==> config.mk <==
export PLATFORM = asap7
export DESIGN_NAME = sap_controller
export DESIGN_NICKNAME = d
export VERILOG_FILES = /design/src/rtl/sap_controller.sv
export SDC_FILE = /design/constraint.sdc
export NUM_CORES = 1
export LEC_CHECK = 0
export BUFFER_PORTS_ARGS = -buffer_cell BUFx2_ASAP7_75t_R
export CAP_MARGIN = 20
export CORE_MARGIN = 1.5
export CORE_UTILIZATION = 43
export CORNER = BC
export DETAILED_ROUTE_END_ITERATION = 12
export PLACE_DENSITY = 0.75
export SYNTH_ARGS = -nofsm -noshare
export SYNTH_HDL_FRONTEND = slang
export SYNTH_SLANG_ARGS = --single-unit
export TNS_END_PERCENT = 1
==> constraint.sdc <==
# times in ps, capacitances in fF
create_clock -name clk -period 210 [get_ports clk]
set_input_delay 63 -clock clk [delete_from_list [all_inputs] [get_ports clk]]
set_output_delay 63 -clock clk [all_outputs]
set_load 1 [all_outputs]
==> src/rtl/sap_controller.sv <==
// SAP-style controller-sequencer: six-state one-hot ring (T1..T6) advancing on the
// falling clock edge, combinational control word, latched halt. Build option CS_EARLY_END_EN.
module sap_controller (
  input  logic       clk,
  input  logic       clr,
  input  logic [3:0] op,
  output logic [5:0] t,
  output logic       cp,
  output logic       ep,
  output logic       lm,
  output logic       ce,
  output logic       li,
  output logic       ei,
  output logic       la,
  output logic       ea,
  output logic       su,
  output logic       eu,
  output logic       lb,
  output logic       lo,
  output logic       hlt
);

  // state | meaning
  // T1    | address state: PC onto bus, MAR load
  // T2    | increment state: PC increment
  // T3    | memory state: RAM onto bus, IR load
  // T4    | execute 1: operand address fetch or output transfer; HLT latches here
  // T5    | execute 2: operand read into A or B; frozen here while halted
  // T6    | execute 3: ALU result into A
  localparam logic [5:0] T1 = 6'b000001;
  localparam logic [5:0] T2 = 6'b000010;
  localparam logic [5:0] T3 = 6'b000100;
  localparam logic [5:0] T4 = 6'b001000;
  localparam logic [5:0] T5 = 6'b010000;
  localparam logic [5:0] T6 = 6'b100000;

  localparam logic [3:0] OP_LDA = 4'b0000;
  localparam logic [3:0] OP_ADD = 4'b0001;
  localparam logic [3:0] OP_SUB = 4'b0010;
  localparam logic [3:0] OP_OUT = 4'b1110;
  localparam logic [3:0] OP_HLT = 4'b1111;

  logic [5:0] state;
  logic [5:0] state_next;
  logic       halt;
  logic       halt_next;

  logic is_lda;
  logic is_add;
  logic is_sub;
  logic is_out;
  logic is_hlt;
  logic is_nop;

  assign is_lda = (op == OP_LDA);
  assign is_add = (op == OP_ADD);
  assign is_sub = (op == OP_SUB);
  assign is_out = (op == OP_OUT);
  assign is_hlt = (op == OP_HLT);
  assign is_nop = !(is_lda || is_add || is_sub || is_out || is_hlt);

  always_comb begin
    state_next = T1;
    halt_next  = halt;
    if (halt) begin
      state_next = state;
    end else begin
      case (state)
        T1: state_next = T2;
        T2: state_next = T3;
        T3: state_next = T4;
        T4: begin
          state_next = T5;
          if (is_hlt) begin
            halt_next = 1'b1;
          end
`ifdef CS_EARLY_END_EN
          if (is_out || is_nop) begin
            state_next = T1;
          end
`endif
        end
        T5: begin
          state_next = T6;
`ifdef CS_EARLY_END_EN
          if (is_lda) begin
            state_next = T1;
          end
`endif
        end
        T6:      state_next = T1;
        // any non-one-hot value recovers to the start of a fetch
        default: state_next = T1;
      endcase
    end
  end

  always_ff @(negedge clk or posedge clr) begin
    if (clr) begin
      state <= T1;
      halt  <= 1'b0;
    end else begin
      state <= state_next;
      halt  <= halt_next;
    end
  end

  always_comb begin
    cp = 1'b0;
    ep = 1'b0;
    lm = 1'b0;
    ce = 1'b0;
    li = 1'b0;
    ei = 1'b0;
    la = 1'b0;
    ea = 1'b0;
    su = 1'b0;
    eu = 1'b0;
    lb = 1'b0;
    lo = 1'b0;
    if (!halt) begin
      case (state)
        T1: begin
          ep = 1'b1;
          lm = 1'b1;
        end
        T2: cp = 1'b1;
        T3: begin
          ce = 1'b1;
          li = 1'b1;
        end
        T4: begin
          if (is_lda || is_add || is_sub) begin
            ei = 1'b1;
            lm = 1'b1;
          end else if (is_out) begin
            ea = 1'b1;
            lo = 1'b1;
          end
        end
        T5: begin
          if (is_lda) begin
            ce = 1'b1;
            la = 1'b1;
          end else if (is_add || is_sub) begin
            ce = 1'b1;
            lb = 1'b1;
          end
        end
        T6: begin
          if (is_add || is_sub) begin
            su = is_sub;
            eu = 1'b1;
            la = 1'b1;
          end
        end
        default: ;
      endcase
    end
  end

  assign t   = state;
  assign hlt = halt;

endmodule

==> results of run 1 <==
==> metrics by stage <==
| stage | worst slack [ps] | std cells | util, % | area [um^2] | hold WS [ps] |
|---|---|---|---|---|---|
| global route | -149.5 | 153 | 80.00 | 13.82 | 58.48 |
| finish | -145.1 | 153 | 80.00 | 13.82 | 55.81 |
| CTS | -143.5 | 153 | 78.73 | 13.60 | 55.16 |
| detailed placement | -105.7 | 143 | 71.73 | 12.39 | 55.01 |
| global placement | -103.8 | 143 | 71.73 | 12.39 | 53.68 |
| floorplan | -101.3 | 70 | - | 8.179 | 51.64 |
==> power groups by stage <==
stage               logic (mW)  registers [mW]  clock network [mW]
finish                  0.0109          0.0296              0.0618
global route            0.0115          0.0295              0.0666
detailed placement      0.0108          0.0300              0.0113
floorplan              0.00331          0.0300              0.0113
global placement        0.0106          0.0300              0.0113
CTS                     0.0108          0.0296              0.0607
==> Yosys cell counts (all sizes together) (2+ instances only) <==
cell       count  share of area [%]
NOR2           4                4.4
BUF            5                7.2
OA211          5                7.4
AND5           3                4.4
AND4           6                8.7
AND3           4                4.4
DFFASRHQN      7                 34
INV           11                6.1
AO21           9                9.9
AND2           2                2.2
==> logic make-up (layout without fill, tap and decap cells) <==
logic type / count (synthesis) / count (layout) / synth area share (%)
buf+inv: 16 / 69 / 13.26
other cells: 1 / 7 / 0.5525
flops: 7 / 7 / 33.52
xor+xnor: 1 / 1 / 2.026
compound gates: 17 / 17 / 22.28
simple gates: 22 / 22 / 28.36
==> what timing repair did <==
item	4_1_cts	5_1_grt
gates cloned	0	0
resized for setup	24	4
endpoints found under the setup margin	19	19
pin swaps	3	7
hold endpoints to repair	0	0
==> area by class of cell <==
| cell class | count | area (um^2) | share of cell area (%) |
|---|---|---|---|
| inverter | 10 | 0.5540 | 4.008 |
| multi-input combinational | 40 | 4.549 | 32.91 |
| timing repair buffer | 48 | 4.316 | 31.22 |
| tap | 30 | 0.8748 | 6.329 |
| clock inverter | 8 | 0.3499 | 2.532 |
| sequential | 7 | 2.654 | 19.20 |
| clock buffer | 3 | 0.2187 | 1.582 |
| tie | 7 | 0.3062 | 2.215 |
==> final timing paths <==
| path | depth (start not counted) | to | start |
|---|---|---|---|
| worst max-delay path | 5 | la | t[2] |
| worst min register to register | 2 | hlt | hlt |
| min in group asynchronous | 2 | t[0] | clr |
| worst max register to register | 6 | t[0] | t[4] |
| worst min-delay path | 2 | hlt | hlt |
| max in group asynchronous | 3 | t[5] | clr |
==> sequential cells by signal (all words and copies together) (netlist names) <==
name and cells:
t 6, hlt 1
==> metal layers <==
metal	vias to the layer above	track usage, %	wire (um)
M7	-	0	0
M2	454	11.30	81
M1	335	-	-
M4	21	2.920	24
M3	69	11.90	120
M6	0	0	0
M5	0	1.980	10
==> critical path, stage by stage (launching register included) <==
cell	delay, ps
DFFASRHQNx1	44
AND4x2	32
AND4x1	25
OA211x2	21
OA21x2	16
BUFx3	12
==> impl_metrics.tcl, run 1 <==
set metrics [dict create \
    ios 25 \
    vias 879 \
    tns_ps -2175 \
    hold_violations 0 \
    critPathLaunchType "flip-flop" \
    vdd_drop_max_v 0.002905 \
    dieWidth_um 7.290 \
    groute.usage.overall_pct 5.770 \
    cts_setup_buffers 0 \
    violations "negative setup slack" \
    status "finished, violations left" \
    crit_required_ps 147 \
    dp_hpwl_um 192.1 \
    pwr-share-seq_pct 28.9 \
    area_growth_pct 74.58 \
    slew-limit-headroom_pct 89.02 \
    avgSynthCellArea_um2 0.1237 \
    drt_first_pass_iters 2 \
    grt_max_degree 11 \
    clk_path_buf_depth 2 \
    ys.flop_type "DFFASRHQNx1" \
    gp_congestion 0.5000 \
    ys_seq_elements 7 \
    grt_pass1_wl_um 376 \
    switching_share_pct 39.57 \
    via_per_inst 5.745 \
    crit_type "reg2out" \
    synth_area_um2 7.917 \
    fill_cells 82 \
    maxCapViolCount 0 \
    layout_commonest_cell "BUFx3" \
    internal-power_uw 61.81 \
    final_nets 130 \
    die-area_um2 53.14 \
    grt_overflow 0 \
    arrival_ps 292 \
    pwr-share-comb_pct 10.7 \
    h-tree-depth 1 \
    finalMaxSlewViolations 0 \
    dr.first_iter.drc_count 15 \
    synthCells 64 \
    rsz0062_at_grt "true" \
    cts_buffers 3 \
    cts_hold_buf 0 \
    endpoint_kind "output port" \
    setup_ws_ps -145.1 \
    skew_ps 2.893 \
    cts-root-buf "BUFx2" \
    postRouteAntennaNets 0 \
    wl_per_cell_um 1.549 \
    leakagePower_nw 10.51 \
    drive_gt1_share_pct 60.98 \
    io_buffers 24 \
    start_util_pct 45.82 \
    cts.sinks 7 \
    async_reset_ff_share_pct 100.0 \
    p_per_area_mw_per_mm2 7402 \
    p_clk_share_pct 60.4 \
    tightest_slew_ps 35.14 \
    num_rows 15 \
    netSwitchingPower_uw 40.48 \
    drt-total-wl_um 237 \
    num_antenna_cells 0 \
    final_cell_mix "31 x BUFx3, 15 x BUFx2, 12 x INVx1" \
    power_uw 102.3 \
    clk_pin_slew_worst_paths_ps 8 \
    core_um2 17.28 \
    final-setup-viol-count 19 \
    seq_area_frac_synth_pct 33.52 \
    clock_latency_ps 36 \
    regToRegSetupSlack_ps 41 \
    hp-class "reg2reg" \
    die_h_um 7.290 \
    grt_pass1_vias 843 \
    synth_cell_types 22 \
    yosysWarnings 1 \
    drc 0 \
    cts_tree "done" \
    cp_max_fo 4 \
]
No activity file was read; power rests on OpenSTA's default activity.
==> run 2, diff against run 1 <==
--- a/config.mk
+++ b/config.mk
@@ -7,11 +7,13 @@
 export LEC_CHECK = 0
 export BUFFER_PORTS_ARGS = -buffer_cell BUFx2_ASAP7_75t_R
 export CAP_MARGIN = 20
+export CELL_PAD_IN_SITES_DETAIL_PLACEMENT = 0
+export CELL_PAD_IN_SITES_GLOBAL_PLACEMENT = 1
 export CORE_MARGIN = 1.5
-export CORE_UTILIZATION = 43
+export CORE_UTILIZATION = 35
 export CORNER = BC
 export DETAILED_ROUTE_END_ITERATION = 12
-export PLACE_DENSITY = 0.75
+export PLACE_DENSITY_LB_ADDON = 0.1
 export SYNTH_ARGS = -nofsm -noshare
 export SYNTH_HDL_FRONTEND = slang
 export SYNTH_SLANG_ARGS = --single-unit
==> constraint.sdc (replaced) <==
# times in ps, capacitances in fF
create_clock -name clk -period 330 [get_ports clk]
set_input_delay 99 -clock clk [delete_from_list [all_inputs] [get_ports clk]]
set_output_delay 99 -clock clk [all_outputs]
set_load 1 [all_outputs]
==> run 2 against run 1 <==
The run still ends with negative setup slack unresolved. Via count down 4.4%. Critical endpoint unchanged. Wire length decreased by 5.1%. Global-route usage decreased by 0.80 points. Final cell count grew 0.65%. Sequential power shrank 36%. Register-to-register slack gained 130 ps. Largest cell class unchanged. Power is 38% lower. First-iteration DRC count increased by 13%. Critical path depth stayed put. Combinational power decreased by 54%.
==> impl_metrics.tcl, run 2 (synthesis results as in run 1) <==
set metrics [dict create \
    grt_pass1_vias 849 \
    crit_type "reg2out" \
    hold_violations 0 \
    gp_congestion 0.5255 \
    leakagePower_nw 10.06 \
    final-setup-viol-count 19 \
    cts_buffers 3 \
    tightest_slew_ps 45.45 \
    layout_commonest_cell "BUFx3" \
    drc 0 \
    wl_per_cell_um 1.461 \
    setup_ws_ps -121.8 \
    finalMaxSlewViolations 0 \
    m2Wirelength_um 74 \
    clock_latency_ps 36 \
    arrival_ps 353 \
    vias 840 \
    grt_overflow 0 \
    h-tree-depth 1 \
    cts-root-buf "BUFx2" \
    rsz0062_at_grt "true" \
    drive_gt1_share_pct 58.33 \
    cts_tree "done" \
    skew_ps 2.511 \
    crit_required_ps 231 \
    critPathLaunchType "flip-flop" \
    dieWidth_um 7.756 \
    start_util_pct 36.71 \
    m4WireLength_um 30 \
    status "finished, violations left" \
    hold_depth 3 \
    io_buffers 24 \
    cts.sinks 7 \
    slew-limit-headroom_pct 85.80 \
    r2r_cells 5 \
    p_clk_share_pct 62.2 \
    switching_share_pct 39.99 \
    clk_pin_slew_worst_paths_ps 7 \
    pwr-share-seq_pct 29.8 \
    ios 25 \
    cts_hold_buf 0 \
    clk_path_buf_depth 2 \
    fill_cells 141 \
    final_core_util_pct 62.07 \
    postRouteAntennaNets 0 \
    die_h_um 7.756 \
    num_antenna_cells 0 \
    maxCapViolCount 0 \
    drt_first_pass_iters 2 \
    wl_m3_um 106 \
    internal-power_uw 37.90 \
    p_per_area_mw_per_mm2 4720 \
    die-area_um2 60.16 \
    dp_hpwl_um 185 \
    grt_pass1_wl_um 375 \
    vdd_drop_max_v 0.001996 \
    endpoint_kind "output port" \
    final_nets 127 \
    num_rows 17 \
    core_um2 21.56 \
    cp_max_fo 4 \
    groute.usage.overall_pct 4.969 \
    grt_max_degree 8 \
    violations "negative setup slack" \
    largest_reg_flops 6 \
    hp-class "reg2reg" \
    pwr-share-comb_pct 8.0 \
    via_per_inst 5.455 \
    netSwitchingPower_uw 25.26 \
    dr.first_iter.drc_count 17 \
    tns_ps -1795 \
    final_cell_mix "32 x BUFx3, 13 x BUFx2, 11 x INVx1" \
    area_growth_pct 69.06 \
    drt-total-wl_um 225 \
]
## run 2: power groups by stage
stage,clock network (mW),registers [mW],logic [mW]
floorplan,0.00719,0.0191,0.00211
global placement,0.00719,0.0191,0.00507
detailed placement,0.00719,0.0191,0.00506
CTS,0.0400,0.0188,0.00507
global route,0.0431,0.0188,0.00537
finish,0.0393,0.0188,0.00506
## run 2: timing repair
action,CTS,global route
resized for setup,25,1
pin swaps,6,3
setup buffers,1,0
endpoints found under the hold margin,0,0
endpoints found under the setup margin,19,19
## run 2: stage by stage
step                      hold WS [ps]  instances  cell area, um^2  setup WS [ps]  total power [mW]
after floorplan                  51.64         70            8.179         -77.35           0.02839
after global placement           65.14        143            12.16         -87.37           0.03135
after detailed placement         65.05        143            12.16         -87.27           0.03134
after CTS                        66.12        154            13.37         -121.7           0.06382
after global routing             67.60        154            13.38         -126.1           0.06727
final                            65.55        154            13.38         -121.8           0.06317
## run 2: area by class of cell
cell class                      count  area [um^2]  area share (%)
Tap cell                           34       0.9914           7.407
Tie cell                            7       0.3062           2.288
Timing Repair Buffer               45        3.966           29.63
Multi-Input combinational cell     40        4.345           32.46
Clock buffer                        3       0.2187           1.634
Sequential cell                     7        2.654           19.83
Clock inverter                      8       0.3499           2.614
Inverter                           10       0.5540           4.139
## run 2: critical path: stages, from the launching register on
cell         delay (ps)
DFFASRHQNx1          46
AND4x2               32
AND4x1               25
OA211x2              20
OA21x2               16
BUFx3                12
## run 2: final timing paths
| check | start | to | slack [ps] |
|---|---|---|---|
| worst max-delay path | t[2] | la | -122 |
| worst min-delay path | hlt | hlt | 66 |
| worst max register to register | t[2] | hlt | 172 |
| worst min register to register | hlt | hlt | 66 |
| max in group asynchronous | clr | t[0] | 66 |
| min in group asynchronous | clr | t[2] | 236 |
## run 2: routing by layer
metal	vias to the layer above	global-route usage, %	part of all wire [%]
M7	-	0	0
M6	0	0	0
M5	0	3.105	5.8
M4	15	3.262	13
M3	52	9.761	47
M2	444	8.410	33
M1	329	-	-
==> run 3, diff against run 2 <==
--- a/config.mk
+++ b/config.mk
@@ -14,6 +14,7 @@
 export CORNER = BC
 export DETAILED_ROUTE_END_ITERATION = 12
 export PLACE_DENSITY_LB_ADDON = 0.1
+export SKIP_CTS_REPAIR_TIMING = 1
 export SYNTH_ARGS = -nofsm -noshare
 export SYNTH_HDL_FRONTEND = slang
 export SYNTH_SLANG_ARGS = --single-unit
==> run 3 against run 2 <==
The flow still finishes with violations (negative setup slack). Non-clock buffer count fell by 1. Global-route usage decreased by 0.18 points. Power is essentially flat. Design area down 2.8%. Sequential power is essentially flat. Largest cell class unchanged. Highest routed layer unchanged.
==> impl_metrics.tcl, run 3 (synthesis results as in run 1) <==
set metrics [dict create \
    cp_max_fo 5 \
    hold_violations 0 \
    postRouteAntennaNets 0 \
    clk_pin_slew_worst_paths_ps 7 \
    critPathCapture "la" \
    p_per_area_mw_per_mm2 4853 \
    rsz0062_at_grt "true" \
    drt_first_pass_iters 2 \
    arrival_ps 357 \
    regToRegSetupSlack_ps 172 \
    final_cell_mix "30 x BUFx3, 15 x BUFx2, 12 x INVx1" \
    grt_pass1_vias 838 \
    dieWidth_um 7.756 \
    cts.sinks 7 \
    cts_tree "done" \
    endpoint_kind "output port" \
    critPathMaxStageDelay_ps 48 \
    area_growth_pct 64.27 \
    vdd_drop_max_v 0.001995 \
    clk_path_buf_depth 2 \
    final_nets 126 \
    io_buffers 24 \
    grt_pass1_wl_um 361 \
    vias 848 \
    largest_reg_flops 6 \
    critPathSlowestCell "DFFASRHQNx1" \
    crit_type "reg2out" \
    cts-root-buf "BUFx2" \
    wl_per_cell_um 1.425 \
    tns_ps -1786 \
    critPathLaunchType "flip-flop" \
    crit_required_ps 231 \
    cts_buffers 3 \
    drive_gt1_share_pct 56.30 \
    setup_ws_ps -125.6 \
    final-setup-viol-count 19 \
    groute.usage.overall_pct 4.788 \
    status "finished, violations left" \
    dp_hpwl_um 185 \
    startpoint "t[1]" \
    start_util_pct 36.71 \
    drc 0 \
    grt_max_degree 8 \
    cp_cell_sequence "AND4x2, AND4x1, OA211x2, OA21x2, BUFx3" \
    die-area_um2 60.16 \
    gp_congestion 0.5255 \
    finalMaxSlewViolations 0 \
    drt-total-wl_um 218 \
    worstReg2RegStart "t[1]" \
    tightest_slew_ps 45.38 \
    layout_commonest_cell "BUFx3" \
    num_antenna_cells 0 \
    grt_overflow 0 \
    hp-class "reg2reg" \
    clock_latency_ps 36 \
    core_um2 21.56 \
    r2r_cells 5 \
    violations "negative setup slack" \
    power_uw 63.11 \
    num_rows 17 \
    maxCapViolCount 0 \
    ios 25 \
    h-tree-depth 1 \
    slew-limit-headroom_pct 85.82 \
    dr.first_iter.drc_count 17 \
    die_h_um 7.756 \
    leakagePower_nw 9.558 \
    via_per_inst 5.542 \
    r2r-end "hlt" \
    skew_ps 2.456 \
]
[run 3: cell type report]
cell class	instances	area [um^2]
Fill cell	144	8.558
Tap cell	34	0.9914
Clock inverter	8	0.3499
Clock buffer	3	0.2187
Timing Repair Buffer	44	3.791
Sequential cell	7	2.654
Inverter	10	0.5249
Multi-Input combinational cell	40	4.170
Tie cell	7	0.3062
[run 3: through the flow]
step | hold WS, ps | instance area [um^2] | utilization [%] | setup slack, ps | instances
after floorplan | 51.64 | 8.179 | - | -77.35 | 70
after global placement | 65.14 | 12.16 | 56.39 | -87.37 | 143
after detailed placement | 65.05 | 12.16 | 56.39 | -87.27 | 143
after CTS | 65.27 | 12.68 | 58.82 | -126.0 | 153
after global routing | 68.03 | 13.01 | 60.31 | -131.0 | 153
final | 66.26 | 13.01 | 60.31 | -125.6 | 153
[run 3: power breakdown]
part / leakage [nW] / switching (mW) / internal (mW)
sequential: 0.725 / 0 / 0.0188
combinational: 8.57 / 0.00343 / 0.00163
clock: 0.261 / 0.0218 / 0.0175
total: 9.56 / 0.0252 / 0.0379
[run 3: how the worst min path moves through the flow]
stage	startpoint	to	slack, ps	depth (start not counted)
4_1_cts	hlt	hlt	65	3
2_1_floorplan	hlt	hlt	52	2
3_5_place_dp	hlt	hlt	65	3
6_report	hlt	hlt	66	3
3_3_place_gp	hlt	hlt	65	3
5_1_grt	hlt	hlt	68	3
[run 3: worst max-delay path, delay by kind of cell, from the launching register on]
| kind | cells | cell delay [ps] |
|---|---|---|
| flops | 1 | 48 |
| compound gates | 2 | 37 |
| simple gates | 2 | 58 |
| buf+inv | 1 | 12 |
[run 3: routing by layer]
layer | wire length [um] | GRT usage, % | vias to the layer above
M3 | 101 | 9.072 | 67
M1 | - | - | 327
M7 | 0 | 0 | -
M2 | 73 | 8.108 | 438
M5 | 13 | 3.317 | 0
M4 | 30 | 3.262 | 16
M6 | 0 | 0 | 0
